$ cat src/rtl/mips_alu_pkg.sv
// Shared encodings for the MIPS ALU / multiply-divide unit.
// Operation codes and the mul/div sequencer states.
package mips_alu_pkg;

  typedef enum logic [3:0] {
    OP_AND   = 4'b0000,
    OP_OR    = 4'b0001,
    OP_ADD   = 4'b0010,
    OP_SUB   = 4'b0110,
    OP_SLT   = 4'b0111,
    OP_MULT  = 4'b1000,
    OP_MULTU = 4'b1001,
    OP_DIV   = 4'b1010,
    OP_DIVU  = 4'b1011
  } op_e;

  typedef enum logic [1:0] {
    S_IDLE = 2'd0,
    S_RUN  = 2'd1,
    S_FIX  = 2'd2
  } state_e;

  function automatic logic is_muldiv(input logic [3:0] op);
    return op[3:2] == 2'b10;
  endfunction

endpackage

$ cat src/rtl/mips_alu_comb.sv
// Single-cycle ALU: AND/OR/ADD/SUB/SLT with signed overflow.
// Purely combinational; the top registers its outputs.
module mips_alu_comb
  import mips_alu_pkg::*;
#(
  parameter int WIDTH = 32
) (
  input  logic [3:0]       op_i,
  input  logic [WIDTH-1:0] a_i,
  input  logic [WIDTH-1:0] b_i,
  output logic [WIDTH-1:0] result_o,
  output logic             zero_o,
  output logic             ovf_o
);

  logic             sub;
  logic [WIDTH-1:0] bx;
  logic [WIDTH-1:0] low;
  logic [WIDTH:0]   full;
  logic             v;

  always_comb begin
    sub  = (op_i == OP_SUB) || (op_i == OP_SLT);
    bx   = sub ? ~b_i : b_i;
    // low[W-1] is the carry into the MSB
    low  = {1'b0, a_i[WIDTH-2:0]}
         + {1'b0, bx[WIDTH-2:0]}
         + {{(WIDTH-1){1'b0}}, sub};
    full = {1'b0, a_i}
         + {1'b0, bx}
         + {{WIDTH{1'b0}}, sub};
    v    = low[WIDTH-1] ^ full[WIDTH];

    result_o = a_i & b_i;
    ovf_o    = 1'b0;
    case (op_i)
      OP_OR: begin
        result_o = a_i | b_i;
      end
      OP_ADD, OP_SUB: begin
        result_o = full[WIDTH-1:0];
        ovf_o    = v;
      end
      OP_SLT: begin
        result_o = {{(WIDTH-1){1'b0}},
                    full[WIDTH-1] ^ v};
      end
      default: begin
        result_o = a_i & b_i;
      end
    endcase
    zero_o = (result_o == '0);
  end

endmodule

$ cat src/rtl/mips_alu_muldiv.sv
// MIPS ALU with iterative shift-add multiplier and restoring divider.
// Mul/div run on magnitudes for WIDTH cycles; signs are applied in FIX.
module mips_alu_muldiv
  import mips_alu_pkg::*;
#(
  parameter int WIDTH = 32
) (
  input  logic             clk,
  input  logic             rst_n,
  input  logic             start,
  input  logic [3:0]       op,
  input  logic [WIDTH-1:0] a,
  input  logic [WIDTH-1:0] b,
  output logic [WIDTH-1:0] result,
  output logic             zero,
  output logic             ovf,
  output logic [WIDTH-1:0] hi,
  output logic [WIDTH-1:0] lo,
  output logic             busy,
  output logic             done,
  output logic             div_zero
);

  localparam int CW = $clog2(WIDTH);
  localparam logic [CW-1:0] LAST = CW'(WIDTH - 1);

  logic [WIDTH-1:0] alu_res;
  logic             alu_z;
  logic             alu_v;

  mips_alu_comb #(
    .WIDTH(WIDTH)
  ) u_alu (
    .op_i    (op),
    .a_i     (a),
    .b_i     (b),
    .result_o(alu_res),
    .zero_o  (alu_z),
    .ovf_o   (alu_v)
  );

  state_e           state_q;
  logic [CW-1:0]    cnt_q;
  logic             is_div_q;
  logic             neg_q;
  logic             aneg_q;
  logic             divz_q;
  logic [WIDTH-1:0] a_q;
  logic [WIDTH-1:0] m_q;
  logic [WIDTH-1:0] q_q;
  logic [WIDTH:0]   acc_q;
  logic [WIDTH-1:0] result_q;
  logic             zero_q;
  logic             ovf_q;
  logic [WIDTH-1:0] hi_q;
  logic [WIDTH-1:0] lo_q;
  logic             done_q;
  logic             dz_q;

  logic             is_md;
  logic             sgn;
  logic             sa;
  logic             sb;
  logic [WIDTH-1:0] ma;
  logic [WIDTH-1:0] mb;
  logic [WIDTH:0]   addend;
  logic [WIDTH:0]   add_s;
  logic [WIDTH:0]   sh;
  logic             ge;
  logic [WIDTH:0]   acc_d;
  logic [WIDTH-1:0] q_d;
  logic [2*WIDTH-1:0] prod_u;
  logic [2*WIDTH-1:0] prod;
  logic [WIDTH-1:0] rem;
  logic [WIDTH-1:0] hi_d;
  logic [WIDTH-1:0] lo_d;

  always_comb begin
    is_md = is_muldiv(op);
    sgn   = (op == OP_MULT) || (op == OP_DIV);
    sa    = sgn & a[WIDTH-1];
    sb    = sgn & b[WIDTH-1];
    ma    = sa ? -a : a;
    mb    = sb ? -b : b;

    // Multiply: acc holds the high half, q_q the multiplier
    addend = q_q[0] ? {1'b0, m_q} : '0;
    add_s  = acc_q + addend;
    // Divide: acc holds the partial remainder, q_q dividend/quotient
    sh     = {acc_q[WIDTH-1:0], q_q[WIDTH-1]};
    ge     = (sh >= {1'b0, m_q});

    if (is_div_q) begin
      acc_d = ge ? (sh - {1'b0, m_q}) : sh;
      q_d   = {q_q[WIDTH-2:0], ge};
    end else begin
      acc_d = {1'b0, add_s[WIDTH:1]};
      q_d   = {add_s[0], q_q[WIDTH-1:1]};
    end

    prod_u = {acc_q[WIDTH-1:0], q_q};
    prod   = neg_q ? -prod_u : prod_u;
    rem    = acc_q[WIDTH-1:0];

    if (!is_div_q) begin
      hi_d = prod[2*WIDTH-1:WIDTH];
      lo_d = prod[WIDTH-1:0];
    end else if (divz_q) begin
      hi_d = a_q;
      lo_d = '1;
    end else begin
      hi_d = aneg_q ? -rem : rem;
      lo_d = neg_q ? -q_q : q_q;
    end
  end

  always_ff @(posedge clk or negedge rst_n) begin
    if (!rst_n) begin
      state_q  <= S_IDLE;
      cnt_q    <= '0;
      is_div_q <= 1'b0;
      neg_q    <= 1'b0;
      aneg_q   <= 1'b0;
      divz_q   <= 1'b0;
      a_q      <= '0;
      m_q      <= '0;
      q_q      <= '0;
      acc_q    <= '0;
      result_q <= '0;
      zero_q   <= 1'b0;
      ovf_q    <= 1'b0;
      hi_q     <= '0;
      lo_q     <= '0;
      done_q   <= 1'b0;
      dz_q     <= 1'b0;
    end else begin
      done_q <= 1'b0;
      unique case (state_q)
        S_IDLE: begin
          if (start) begin
            dz_q <= 1'b0;
            if (is_md) begin
              state_q  <= S_RUN;
              cnt_q    <= '0;
              is_div_q <= op[1];
              neg_q    <= sa ^ sb;
              aneg_q   <= sa;
              divz_q   <= op[1] & (b == '0);
              a_q      <= a;
              acc_q    <= '0;
              m_q      <= op[1] ? mb : ma;
              q_q      <= op[1] ? ma : mb;
            end else begin
              result_q <= alu_res;
              zero_q   <= alu_z;
              ovf_q    <= alu_v;
              done_q   <= 1'b1;
            end
          end
        end
        S_RUN: begin
          acc_q <= acc_d;
          q_q   <= q_d;
          cnt_q <= cnt_q + 1'b1;
          if (cnt_q == LAST) begin
            state_q <= S_FIX;
          end
        end
        S_FIX: begin
          hi_q    <= hi_d;
          lo_q    <= lo_d;
          dz_q    <= divz_q;
          done_q  <= 1'b1;
          state_q <= S_IDLE;
        end
        default: begin
          state_q <= S_IDLE;
        end
      endcase
    end
  end

  assign result   = result_q;
  assign zero     = zero_q;
  assign ovf      = ovf_q;
  assign hi       = hi_q;
  assign lo       = lo_q;
  assign busy     = (state_q != S_IDLE);
  assign done     = done_q;
  assign div_zero = dz_q;

endmodule

$ cat config.mk
export PLATFORM = asap7
export DESIGN_NAME = mips_alu_muldiv
export DESIGN_NICKNAME = d
export VERILOG_FILES = /design/src/rtl/mips_alu_pkg.sv /design/src/rtl/mips_alu_comb.sv /design/src/rtl/mips_alu_muldiv.sv
export SDC_FILE = /design/constraint.sdc
export NUM_CORES = 1
export LEC_CHECK = 0
export BUFFER_PORTS_ARGS = -buffer_cell BUFx2_ASAP7_75t_R
export CORE_MARGIN = 1.2
export CORE_UTILIZATION = 55
export CORNER = WC
export DETAILED_ROUTE_END_ITERATION = 16
export PLACE_DENSITY = 0.75
export SLEW_MARGIN = 40
export SYNTH_ARGS = -nofsm -noshare
export SYNTH_HDL_FRONTEND = slang
export SYNTH_SLANG_ARGS = --single-unit
$ cat constraint.sdc
# times in ps, capacitances in fF
create_clock -name clk -period 2550 [get_ports clk]
set_input_delay 255 -clock clk [delete_from_list [all_inputs] [get_ports clk]]
set_output_delay 255 -clock clk [all_outputs]
set_load 2 [all_outputs]
# ---- Word-level counts from Yosys, hierarchy flattened
# Cells that the tools add are included.
# Widths: inputs -> output; s select.
dict set report totals {
  ff_bits 240
  inputBits 71
  out_inout_bits 101
  word_cells 103
}
dict set report op_classes {
  add_sub_neg 12
  n_lt_le_gt_ge 1
  eq_ne 13
  muxes 36
  bitwise 10
  n_reduce_logical 14
}
# operator count
set op_table {}
lappend op_table {{$mux 32} 15}
lappend op_table {{$mux 33} 4}
lappend op_table {{$neg 32->32} 4}
lappend op_table {{$pmux 32 s3} 1}
lappend op_table {{$pmux 33 s2} 1}
lappend op_table {{$logic_not 32->1} 2}
lappend op_table {{$mux 64} 1}
lappend op_table {{$neg 64->64} 1}
lappend op_table {{$pmux 32 s2} 1}
lappend op_table {{$add 32x32->33} 1}
lappend op_table {{$add 33x1->33} 1}
lappend op_table {{$add 33x32->33} 1}
lappend op_table {{$ge 33x32->1} 1}
lappend op_table {{$sub 33x32->33} 1}
lappend op_table {{$add 31x31->32} 1}
lappend op_table {{$add 32x1->32} 1}
lappend op_table {{$and 32x32->32} 1}
lappend op_table {{$not 32->32} 1}
lappend op_table {{$or 32x32->32} 1}
lappend op_table {{$reduce_and 3->1} 4}
lappend op_table {{$mux 5} 2}
lappend op_table {{$pmux 5 s2} 1}
lappend op_table {{$eq 4x3->1 const B} 2}
lappend op_table {{$eq 4x4->1 const B} 2}
lappend op_table {{other kinds (19)} 35}

# ---- Logic depth before layout (Yosys ltp)
# Gate-level depths: netlist of the first run.
dict set report logic_depth {
  ltp_word 9
  ltp_mapped 26
  ltp_nobuf 17
}

# ---- Hierarchy
# A second synthesis of the first run with hierarchy kept.
dict set report unflattened {
  hier_cells 3474
  hier_area_um2 422.572
}
# mod instances cells_each area_per_inst_um2
set by_module_without_submodules {}
lappend by_module_without_submodules {mips_alu_muldiv 1 2551 322.422}
lappend by_module_without_submodules {mips_alu_comb 1 923 100.150}

# ---- Worst setup path before layout of the first run
# OpenSTA, ideal clock, no wires.
dict set report synth_path {
  path_type {input port to flip-flop}
  start {input port op[1]}
  end {register zero_q (netlist: zero)}
  t_arrival_ps 1423.3
  required_ps 2516.7
  slack_ps 1093.4
  stages 26
  n_path_buf 10
  path_cell_list {BUFx3 AND3x1 BUFx3 BUFx2 BUFx3 BUFx3 BUFx3 BUFx2 BUFx2 XNOR2x2 FAx1 BUFx2 NOR2x1 NOR2x1 OA31x2 OA31x2 AO31x2 AOI211x1 AO221x1 OR3x1 AO21x1 AOI21x1 AND4x1 AND5x1 AO32x1 BUFx2}
}
dict set report synth_between {
  elab_chain_len 9
  elab_cells_between_ends 15
}
# item line
set synth_lines {}
lappend synth_lines {{from (decl)} mips_alu_muldiv.sv:11} ;# input logic [3:0] op,
lappend synth_lines {{$eq 4x3->1} {mips_alu_comb.sv:23, mips_alu_comb.sv:36}}
lappend synth_lines {{$logic_or 1x1->1} mips_alu_comb.sv:23} ;# sub = (op_i == OP_SUB) || (op_i == OP_SLT);
lappend synth_lines {{$mux 32} mips_alu_comb.sv:24} ;# bx = sub ? ~b_i : b_i;
lappend synth_lines {{$add 32x32->33 / $add 31x31->32 (equally long branches)} {mips_alu_comb.sv:30, mips_alu_comb.sv:27}}
lappend synth_lines {{$add 33x1->33 / $add 32x1->32 (equally long branches)} {mips_alu_comb.sv:31, mips_alu_comb.sv:28}}
lappend synth_lines {{$xor 1x1->1} mips_alu_comb.sv:32} ;# v = low[WIDTH-1] ^ full[WIDTH];
lappend synth_lines {{$xor 1x1->1} mips_alu_comb.sv:46} ;# full[WIDTH-1] ^ v};
lappend synth_lines {{$pmux 32 s3 *} mips_alu_comb.sv:36} ;# case (op_i)
lappend synth_lines {{$logic_not 32->1 *} mips_alu_comb.sv:52} ;# zero_o = (result_o == '0);
lappend synth_lines {{to (signal assigned)} mips_alu_muldiv.sv:155} ;# zero_q <= alu_z;
lappend synth_lines {{to (decl)} mips_alu_muldiv.sv:53} ;# logic zero_q;
# Mark *: on every way between the ends. The rest lies on a longest branch, timed or not.
# A chain may end at the register's enable or synchronous reset.

# ---- Worst setup path after layout of the first run
# Same ends and word-level chain as after synthesis.

==> out/qor.txt, run 1 <==
Slew Viols, Final -> 0
Hold WC Path Type -> register to register
ANT cells -> 0
WP data arrival -> 1343 ps
remaining antenna violation count -> 0
cell mode on critical path -> OA31x2
drt first pass iters -> 4
register area share after synthesis -> 22.0%
FF+latch area -> 91.0 um^2
Final Hold Fails -> 0
Die Ht -> 29.8 um
multi-input logic area -> 287 um^2
unrepaired setup endpoints after global routing -> false
Post-CTS Repair Setup Buffers -> 0
ys flop type -> DFFASRHQNx1
IO Count -> 172
grt total ovfl -> 0
CTS buffer count -> 17
Setup Skew -> 14.1 ps
asr flop ratio synth -> 100%
DR vias -> 33.3k
Avg WL per Cell -> 2.83 um
Die W -> 29.8 um
DRC viols -> 0
vias in the first global route -> 27.7k
Max FO, Critical Path -> 27
post-synth top area share -> 22.0%
first-pass GRT wire length -> 16.3 mm
top cells by area, synth -> DFFASRHQNx1 22%, XNOR2x2 13%, AO21x1 8.6%
Die ar. -> 890 um^2
slew margin rel. -> 41.6%
Worst-Skew Late Latency -> 128 ps
Clock Sinks -> 240
final instance area -> 443 um^2
WHS -> 82.4 ps
dpl ws -> 1212 ps
Crit-path slowest cell -> AOI221x1
Synth area leader -> DFFASRHQNx1
P_leak -> 4870 nW
top cell family by delay on the critical path -> compound AO/OA/AOI/OAI gates
clock-pin slew on the worst setup and hold paths -> 25 ps
P&R area growth vs syn -> 7.02%
CP required -> 2638 ps
initial DRC count -> 862
CTS tree -> done
Pwr per Cell Area -> 1880 nW/um^2
Worst setup SP type -> input port
Rows -> 101
final setup violating endpoints -> 0
post-synthesis area per instance -> 0.121 um^2
Longest Clk Path Bufs -> 3
#FFs+latches synth -> 240
Post-CTS Hold Buffers -> 0
Final Net Count -> 3717
worst path bufs/invs -> 5
Final period util -> 49.2%
cells along the critical path -> BUFx4, INVx4, BUFx12f, BUFx12f, OR4x1, AND2x2, FAx1, BUFx3, NOR2x1, NOR2x1, OA31x2, OA31x2, AO31x2, AOI221x1, OAI21x1, AO21x1, OA31x2, AND4x1, AND4x1, AND5x1, AO32x1
Post-synth top cells -> 405 x AO21x1, 338 x XNOR2x2, 305 x BUFx2, 286 x INVx1, 240 x DFFASRHQNx1
count leader, synth -> AO21x1
worst setup slack after layout -> 1295 ps
maxcap violations -> 0
CP peak stage delay -> 78 ps
setup TNS -> 0 ps
CTS root buf -> BUFx8
Synth Warn # -> 1
Tmin final -> 1255 ps
Total GRT Usage -> 14.3%
fill count -> 4042
Worst setup EP type -> register
Overall Power -> 0.000831 W
crit path kind -> input port to register
synthesized instance count -> 3429
Slew @ Worst Pin -> 187 ps
outcome -> complete, no violations
largest net degree at the start of global routing -> 105
Netlist cell types -> 42
Max IR drop VDD -> 1260 uV
fmax -> 797 MHz
# port buffers -> 171
final WL -> 11.1 mm
CTS H-tree depth -> 1
gpl congestion -> 0.653
average vias per placed instance -> 8.53
post-detail-place hpwl -> 8.53 mm
CTS resizes -> 0
initial core utilization -> 55.5%
Mapped Area -> 414 um^2
share of cells above drive strength 1 -> 38.4%
core footprint -> 747 um^2
Placed Area -> 431 um^2
placed cells by master (no fill, tap or decap), types with 62 or more instances in the layout:
cell type,count
AO21x1,405
XNOR2x2,338
INVx1,284
DFFASRHQNx1,240
TIEHIx1,240
NAND2x1,233
AND2x2,207
OA21x2,190
BUFx2,189
NOR2x1,157
AND3x1,137
OA211x2,128
OR3x1,115
OR2x2,92
AOI21x1,63
OAI21x1,62
area by class of cell:
class,count,share of cell area [%]
clock buffer,22,1.28
multi-input combinational,2585,64.8
sequential,240,20.5
timing repair buffer,269,6.16
clock inverter,8,0.286
tie,240,2.37
inverter,288,2.87
tap,253,1.67
final timing paths:
kind / slack, ps / to / start / cells after the start
max: 1295 / zero$_DFFE_PN0P_ / op[1] / 21
min: 82 / lo[6]$_DFFE_PN0P_ / lo[6]$_DFFE_PN0P_ / 1
max reg2reg: 1532 / acc_q[10]$_DFFE_PN0P_ / acc_q[4]$_DFFE_PN0P_ / 14
min reg2reg: 82 / lo[6]$_DFFE_PN0P_ / lo[6]$_DFFE_PN0P_ / 1
max in group asynchronous: 2142 / q_q[10]$_DFFE_PN0P_ / rst_n / 5
min in group asynchronous: 132 / hi[11]$_DFFE_PN0P_ / rst_n / 1
logic make-up after synthesis:
group | synth area share (%)
AO/OA/AOI/OAI | 30.1
adder cells (fa/ha/maj) | 1.61
AND/OR/NAND/NOR | 23.4
XOR/XNOR | 14.3
buffers and inverters | 8.63
other | 0.0106
flip-flops | 22.0
registers in the layout, summed over array words and instances (netlist names):
register and count:
acc_q 33, a_q 32, hi 32, lo 32
m_q 32, q_q 32, result 32, cnt_q 5
state_q 2, aneg_q 1, div_zero 1, divz_q 1
done 1, is_div_q 1, neg_q 1, ovf 1
zero 1
through the flow:
stage,std cells,utilization [%]
final,3905,59.3
after global routing,3905,59.3
after CTS,3882,58.7
after detailed placement,3852,57.7
after global placement,3816,56.9
after floorplan,3668,-
power breakdown:
| group | internal, W | total, W | switching [W] |
|---|---|---|---|
| Sequential | 0.000126 | 0.000179 | 0.0000525 |
| Combinational | 0.000314 | 0.000580 | 0.000261 |
| Clock | 0.0000380 | 0.0000730 | 0.0000349 |
worst reg2reg max path, delay by kind of cell (launching register included):
| kind | cells | stage delay (ps) |
|---|---|---|
| AOI/OAI and AO/OA | 10 | 525 |
| xor gates and xnor gates | 1 | 53 |
| buffers and inverters | 2 | 217 |
| DFF | 1 | 142 |
| and+or+nand+nor | 1 | 70 |
layer usage:
layer	part of all wire, %	track usage (%)	wire length (um)
M7	0	0	0
M6	0.072	0	8
M5	2.9	2.69	317
M4	13	2.91	1440
M3	50	29.7	5480
M2	35	34.1	3820
Note: power is estimated with default switching activity, not from simulation.
==> run 2, diff against run 1 <==
==> constraint.sdc (replaced) <==
# times in ps, capacitances in fF
create_clock -name clk -period 1215 [get_ports clk]
set_input_delay 121.5 -clock clk [delete_from_list [all_inputs] [get_ports clk]]
set_output_delay 121.5 -clock clk [all_outputs]
set_load 2 [all_outputs]
==> out/qor.txt, run 2 (synthesis results as in run 1) <==
Crit-path slowest cell -> BUFx3
Max IR drop VDD -> 2320 uV
Pwr per Cell Area -> 3940 nW/um^2
Hold WC Path Type -> input port to async pin
FF+latch area -> 91.0 um^2
worst r2r dst -> acc_q[30]$_DFFE_PN0P_
IO Count -> 172
Clock Sinks -> 240
CP required -> 1307 ps
Tmin final -> 995 ps
average vias per placed instance -> 8.52
fill count -> 4088
outcome -> complete, no violations
Die Ht -> 29.8 um
Flop pwr share -> 21.5%
crit path kind -> input port to register
Avg WL per Cell -> 2.84 um
Switch Pwr -> 0.000733 W
Max FO, Critical Path -> 32
Worst-Skew Late Latency -> 130 ps
unrepaired setup endpoints after global routing -> false
vias in the first global route -> 27.9k
setup TNS -> 0 ps
Die ar. -> 890 um^2
Final Hold Fails -> 0
most common cell after layout, fill and taps aside -> AO21x1
Top reg by flops -> acc_q
Setup Skew -> 14.6 ps
CTS tree -> done
P&R area growth vs syn -> 6.91%
RR Startpoint -> acc_q[0]$_DFFE_PN0P_
share of cells above drive strength 1 -> 38.6%
final setup violating endpoints -> 0
cell depth of the worst flop-to-flop path -> 16
WP data arrival -> 1088 ps
cell mode on critical path -> AND3x1
CTS root buf -> BUFx8
CTS buffer count -> 17
Placed Area -> 430 um^2
CTS H-tree depth -> 1
Longest Clk Path Bufs -> 3
slew margin rel. -> 39.6%
Worst setup EP type -> register
ANT cells -> 0
final instance area -> 443 um^2
Final Net Count -> 3726
DRC viols -> 0
switch share -> 42.1%
initial DRC count -> 925
DR vias -> 33.3k
final WL -> 11.1 mm
max FFs per register -> 33
initial core utilization -> 55.5%
first-pass GRT wire length -> 16.3 mm
gpl congestion -> 0.665
most frequent cells in the layout -> 405 x AO21x1, 338 x XNOR2x2, 284 x INVx1
Slew @ Worst Pin -> 193 ps
Slew Viols, Final -> 0
largest net degree at the start of global routing -> 105
Overall Power -> 0.00174 W
Final period util -> 81.9%
P_leak -> 4840 nW
multi-input logic area -> 287 um^2
Worst setup SP type -> input port
remaining antenna violation count -> 0
# port buffers -> 171
cells along the critical path -> BUFx4, AND3x1, BUFx6f, BUFx16f, BUFx16f, BUFx3, XNOR2x2, AO32x1, AO221x1, AOI221x1, OA211x2, OA21x2, AND3x1, AND3x1, AND5x1, AO32x1
WHS -> 20.4 ps
grt total ovfl -> 0
maxcap violations -> 0
Die W -> 29.8 um
Rows -> 101
clock-pin slew on the worst setup and hold paths -> 23 ps
flop2flop setup slack -> 221 ps
CP peak stage delay -> 95 ps
clock power share -> 8.9%
Logic pwr share -> 69.6%
Pint -> 0.00100 W
drt first pass iters -> 4
post-detail-place hpwl -> 8.58 mm
Total GRT Usage -> 14.3%
fmax -> 1000 MHz
core footprint -> 747 um^2
## run 2: changes by cell type in the layout (fill, tap and decap cells not counted), moves of 2 or more
cell | previous run | this run
BUFx10 | 0 | 2
BUFx12f | 6 | 1
BUFx6f | 18 | 21
BUFx16f | 30 | 27
BUFx3 | 31 | 26
BUFx2 | 189 | 207
INVx5 | 2 | 0
## run 2: power by group through the flow
| stage | clock (W) | combinational, W | sequential, W |
|---|---|---|---|
| 2_1_floorplan | 0 | 0.00112 | 0.000315 |
| 3_3_place_gp | 0 | 0.00117 | 0.000375 |
| 3_5_place_dp | 0 | 0.00120 | 0.000375 |
| 4_1_cts | 0.000154 | 0.00120 | 0.000372 |
| 5_1_grt | 0.000160 | 0.00126 | 0.000380 |
| 6_report | 0.000154 | 0.00121 | 0.000374 |
## run 2: worst max-delay path: cells and delay by family
family | cells | cell delay, ps
compound gates | 6 | 324
simple gates | 4 | 225
xor+xnor | 1 | 76
buf+inv | 5 | 295
## run 2: how the worst max path moves through the flow
stage          depth (start not counted)  slack [ps]                 start                     to
5_1_grt                               16         207  acc_q[0]$_DFFE_PN0P_  acc_q[30]$_DFFE_PN0P_
4_1_cts                               16         232  acc_q[0]$_DFFE_PN0P_  acc_q[30]$_DFFE_PN0P_
6_report                              16         220                 op[1]       zero$_DFFE_PN0P_
3_5_place_dp                          18         117                 op[1]       zero$_DFFE_PN0P_
3_3_place_gp                          18         120                 op[1]       zero$_DFFE_PN0P_
2_1_floorplan                         26           3                 op[1]       zero$_DFFE_PN0P_
## run 2: per-layer routing
layer	global-route usage [%]	share of wire [%]	wire length [um]	vias to the layer above
M3	29.6	49	5500	2701
M7	0	0	0	-
M6	0	0.0090	1	0
M2	34.8	34	3790	18400
M1	-	-	-	12000
M4	2.83	14	1530	211
M5	2.45	2.7	303	4
## run 2: area by class of cell
cell class | count | share of cell area, %
tie | 240 | 2.37
sequential | 240 | 20.6
tap | 253 | 1.67
clock inverter | 7 | 0.310
timing repair buffer | 278 | 6.00
multi-input combinational | 2585 | 64.9
clock buffer | 23 | 1.31
inverter | 288 | 2.87
## run 2: repair_timing
action	4_1_cts	5_1_grt
gates resized for setup	0	0
hold buffers	0	1
setup buffers	0	0
endpoints found under the hold margin	0	18
## run 2: metrics by stage
stage	setup WS (ps)	utilization (%)	instances
after global routing	207	59.3	3914
after CTS	232	58.6	3892
after floorplan	3.34	-	3668
after global placement	120	57.1	3833
after detailed placement	117	57.7	3862
final	220	59.3	3914
==> run 3, diff against run 2 <==
--- a/config.mk
+++ b/config.mk
@@ -5,12 +5,13 @@
 export SDC_FILE = /design/constraint.sdc
 export NUM_CORES = 1
 export LEC_CHECK = 0
+export ABC_AREA = 1
 export BUFFER_PORTS_ARGS = -buffer_cell BUFx2_ASAP7_75t_R
 export CORE_MARGIN = 1.2
 export CORE_UTILIZATION = 55
 export CORNER = WC
 export DETAILED_ROUTE_END_ITERATION = 16
-export PLACE_DENSITY = 0.75
+export PLACE_DENSITY = 0.78
 export SLEW_MARGIN = 40
 export SYNTH_ARGS = -nofsm -noshare
 export SYNTH_HDL_FRONTEND = slang
==> constraint.sdc (replaced) <==
# times in ps, capacitances in fF
create_clock -name clk -period 910 [get_ports clk]
set_input_delay 91 -clock clk [delete_from_list [all_inputs] [get_ports clk]]
set_output_delay 91 -clock clk [all_outputs]
set_load 2 [all_outputs]
==> out/qor.txt, run 3 <==
outcome -> complete, no violations
ys flop type -> DFFASRHQNx1
count leader, synth -> INVx1
CTS resizes -> 0
fmax -> 1140 MHz
drt first pass iters -> 7
slew margin rel. -> 39.6%
Avg WL per Cell -> 2.91 um
CTS H-tree depth -> 1
Die ar. -> 862 um^2
Core Util, Final -> 60.5%
CTS root buf -> BUFx8
post-synth top area share -> 22.8%
setup TNS -> 0 ps
Slew Viols, Final -> 0
# port buffers -> 171
Total GRT Usage -> 15.9%
Overall Power -> 0.00247 W
dpl ws -> 55.2 ps
#FFs+latches synth -> 240
CTS tree -> done
unrepaired setup endpoints after global routing -> false
WP data arrival -> 962 ps
P&R area growth vs syn -> 8.75%
Slew @ Worst Pin -> 193 ps
register area share after synthesis -> 22.8%
initial core utilization -> 55.6%
Die Ht -> 29.4 um
Placed Area -> 425 um^2
average vias per placed instance -> 8.19
top cells by area, synth -> DFFASRHQNx1 23%, NOR2x1 8.9%, AO21x1 8.1%
vias in the first global route -> 28.8k
Worst setup SP type -> register
final WL -> 11.8 mm
largest net degree at the start of global routing -> 64
fill count -> 4028
Synth area leader -> DFFASRHQNx1
Mapped Area -> 400 um^2
CP required -> 998 ps
P_leak -> 4340 nW
Final period util -> 96.0%
Post-CTS Hold Buffers -> 3
M3 wire length -> 5.90 mm
max FFs per register -> 33
Longest Clk Path Bufs -> 3
Post-CTS Repair Setup Buffers -> 0
most common cell after layout, fill and taps aside -> INVx1
worst setup slack after layout -> 36.0 ps
remaining antenna violation count -> 0
Final Hold Fails -> 0
CTS buffer count -> 17
Synth Warn # -> 1
maxcap violations -> 0
Hold WC Path Type -> input port to register
Final Net Count -> 3883
Worst-Skew Late Latency -> 129 ps
Tmin final -> 874 ps
grt total ovfl -> 0
asr flop ratio synth -> 100%
initial DRC count -> 758
share of cells above drive strength 1 -> 23.6%
Post-synth top cells -> 459 x INVx1, 406 x NOR2x1, 368 x AO21x1, 283 x NAND2x1, 240 x DFFASRHQNx1
Clock Sinks -> 240
post-synthesis area per instance -> 0.115 um^2
Pwr per Cell Area -> 5680 nW/um^2
Worst setup EP type -> register
gpl congestion -> 0.662
IO Count -> 172
Netlist cell types -> 45
Rows -> 99
Setup Skew -> 12.7 ps
most frequent cells in the layout -> 447 x INVx1, 406 x NOR2x1, 368 x AO21x1
synthesized instance count -> 3463
core footprint -> 719 um^2
DR WL M4 -> 1.81 mm
ANT cells -> 0
WL M2 -> 3.50 mm
Top reg by flops -> acc_q
final instance area -> 435 um^2
clock-pin slew on the worst setup and hold paths -> 28 ps
Max IR drop VDD -> 3920 uV
crit path kind -> register to register
DRC viols -> 0
Die W -> 29.4 um
Top Metal Used -> M7
DR vias -> 33.3k
final setup violating endpoints -> 0
first-pass GRT wire length -> 17.1 mm
post-detail-place hpwl -> 9.72 mm
Max FO, Critical Path -> 17
## run 3: per-layer routing
layer	up-vias	track usage (%)
M7	-	0.214
M3	2924	33.7
M1	11900	-
M6	9	0
M2	18100	34.3
M5	17	4.66
M4	341	4.82
## run 3: final timing paths
check	startpoint	endpoint	slack, ps	cells past startpoint
max in group asynchronous	rst_n	a_q[7]$_DFFE_PN0P_	701	6
min	a[18]	a_q[18]$_DFFE_PN0P_	11	2
max reg2reg	q_q[31]$_DFFE_PN0P_	acc_q[20]$_DFFE_PN0P_	36	19
min reg2reg	hi[6]$_DFFE_PN0P_	hi[6]$_DFFE_PN0P_	82	1
min in group asynchronous	rst_n	result[15]$_DFFE_PN0P_	14	3
max	q_q[31]$_DFFE_PN0P_	acc_q[20]$_DFFE_PN0P_	36	19
## run 3: cell families after synthesis
family                     after synthesis  synth area share, %
adders and majority gates               10                0.419
DFF                                    240                 22.8
buffers and inverters                  666                 9.05
xor gates and xnor gates               204                 8.20
AOI/OAI and AO/OA                     1116                 30.9
other                                    1               0.0109
and+or+nand+nor                       1226                 28.7
## run 3: cell type report
cell class	instances	area, um^2	share of cell area (%)
clock buffer	20	5.34	1.23
clock inverter	9	1.39	0.319
inverter	470	21.0	4.83
multi-input combinational	2556	273	62.7
sequential	240	91.0	20.9
tap	248	7.23	1.66
tie	240	10.5	2.41
timing repair buffer	282	25.8	5.93
## run 3: through the flow
| stage | std cells | hold WS (ps) |
|---|---|---|
| after global routing | 4065 | 7.77 |
| after detailed placement | 4016 | 83.9 |
| after global placement | 3989 | 82.3 |
| after CTS | 4048 | 5.99 |
| after floorplan | 3702 | 62.8 |
| final | 4065 | 11.1 |
## run 3: critical path: stages (launching register included)
cell and delay [ps]:
DFFASRHQNx1 104, INVx1 32, NOR2x1 26, FAx1 56, INVx1 46, AOI22x1 26, AO21x1 51, NAND2x1 29
AOI21x1 36, OAI21x1 31, AOI21x1 32, OAI21x1 27, AOI21x1 36, OAI21x1 30, NAND2x1 35, NOR2x2 45
NAND2x2 38, BUFx3 75, NOR2x1 40, OAI22x1 29
## run 3: where the power goes
| part | switching (W) | internal (W) | total [W] | leakage [nW] |
|---|---|---|---|---|
| combinational | 0.000942 | 0.000768 | 0.00171 | 3640 |
| sequential | 0.000138 | 0.000418 | 0.000556 | 570 |
| clock | 0.0000999 | 0.000101 | 0.000201 | 132 |
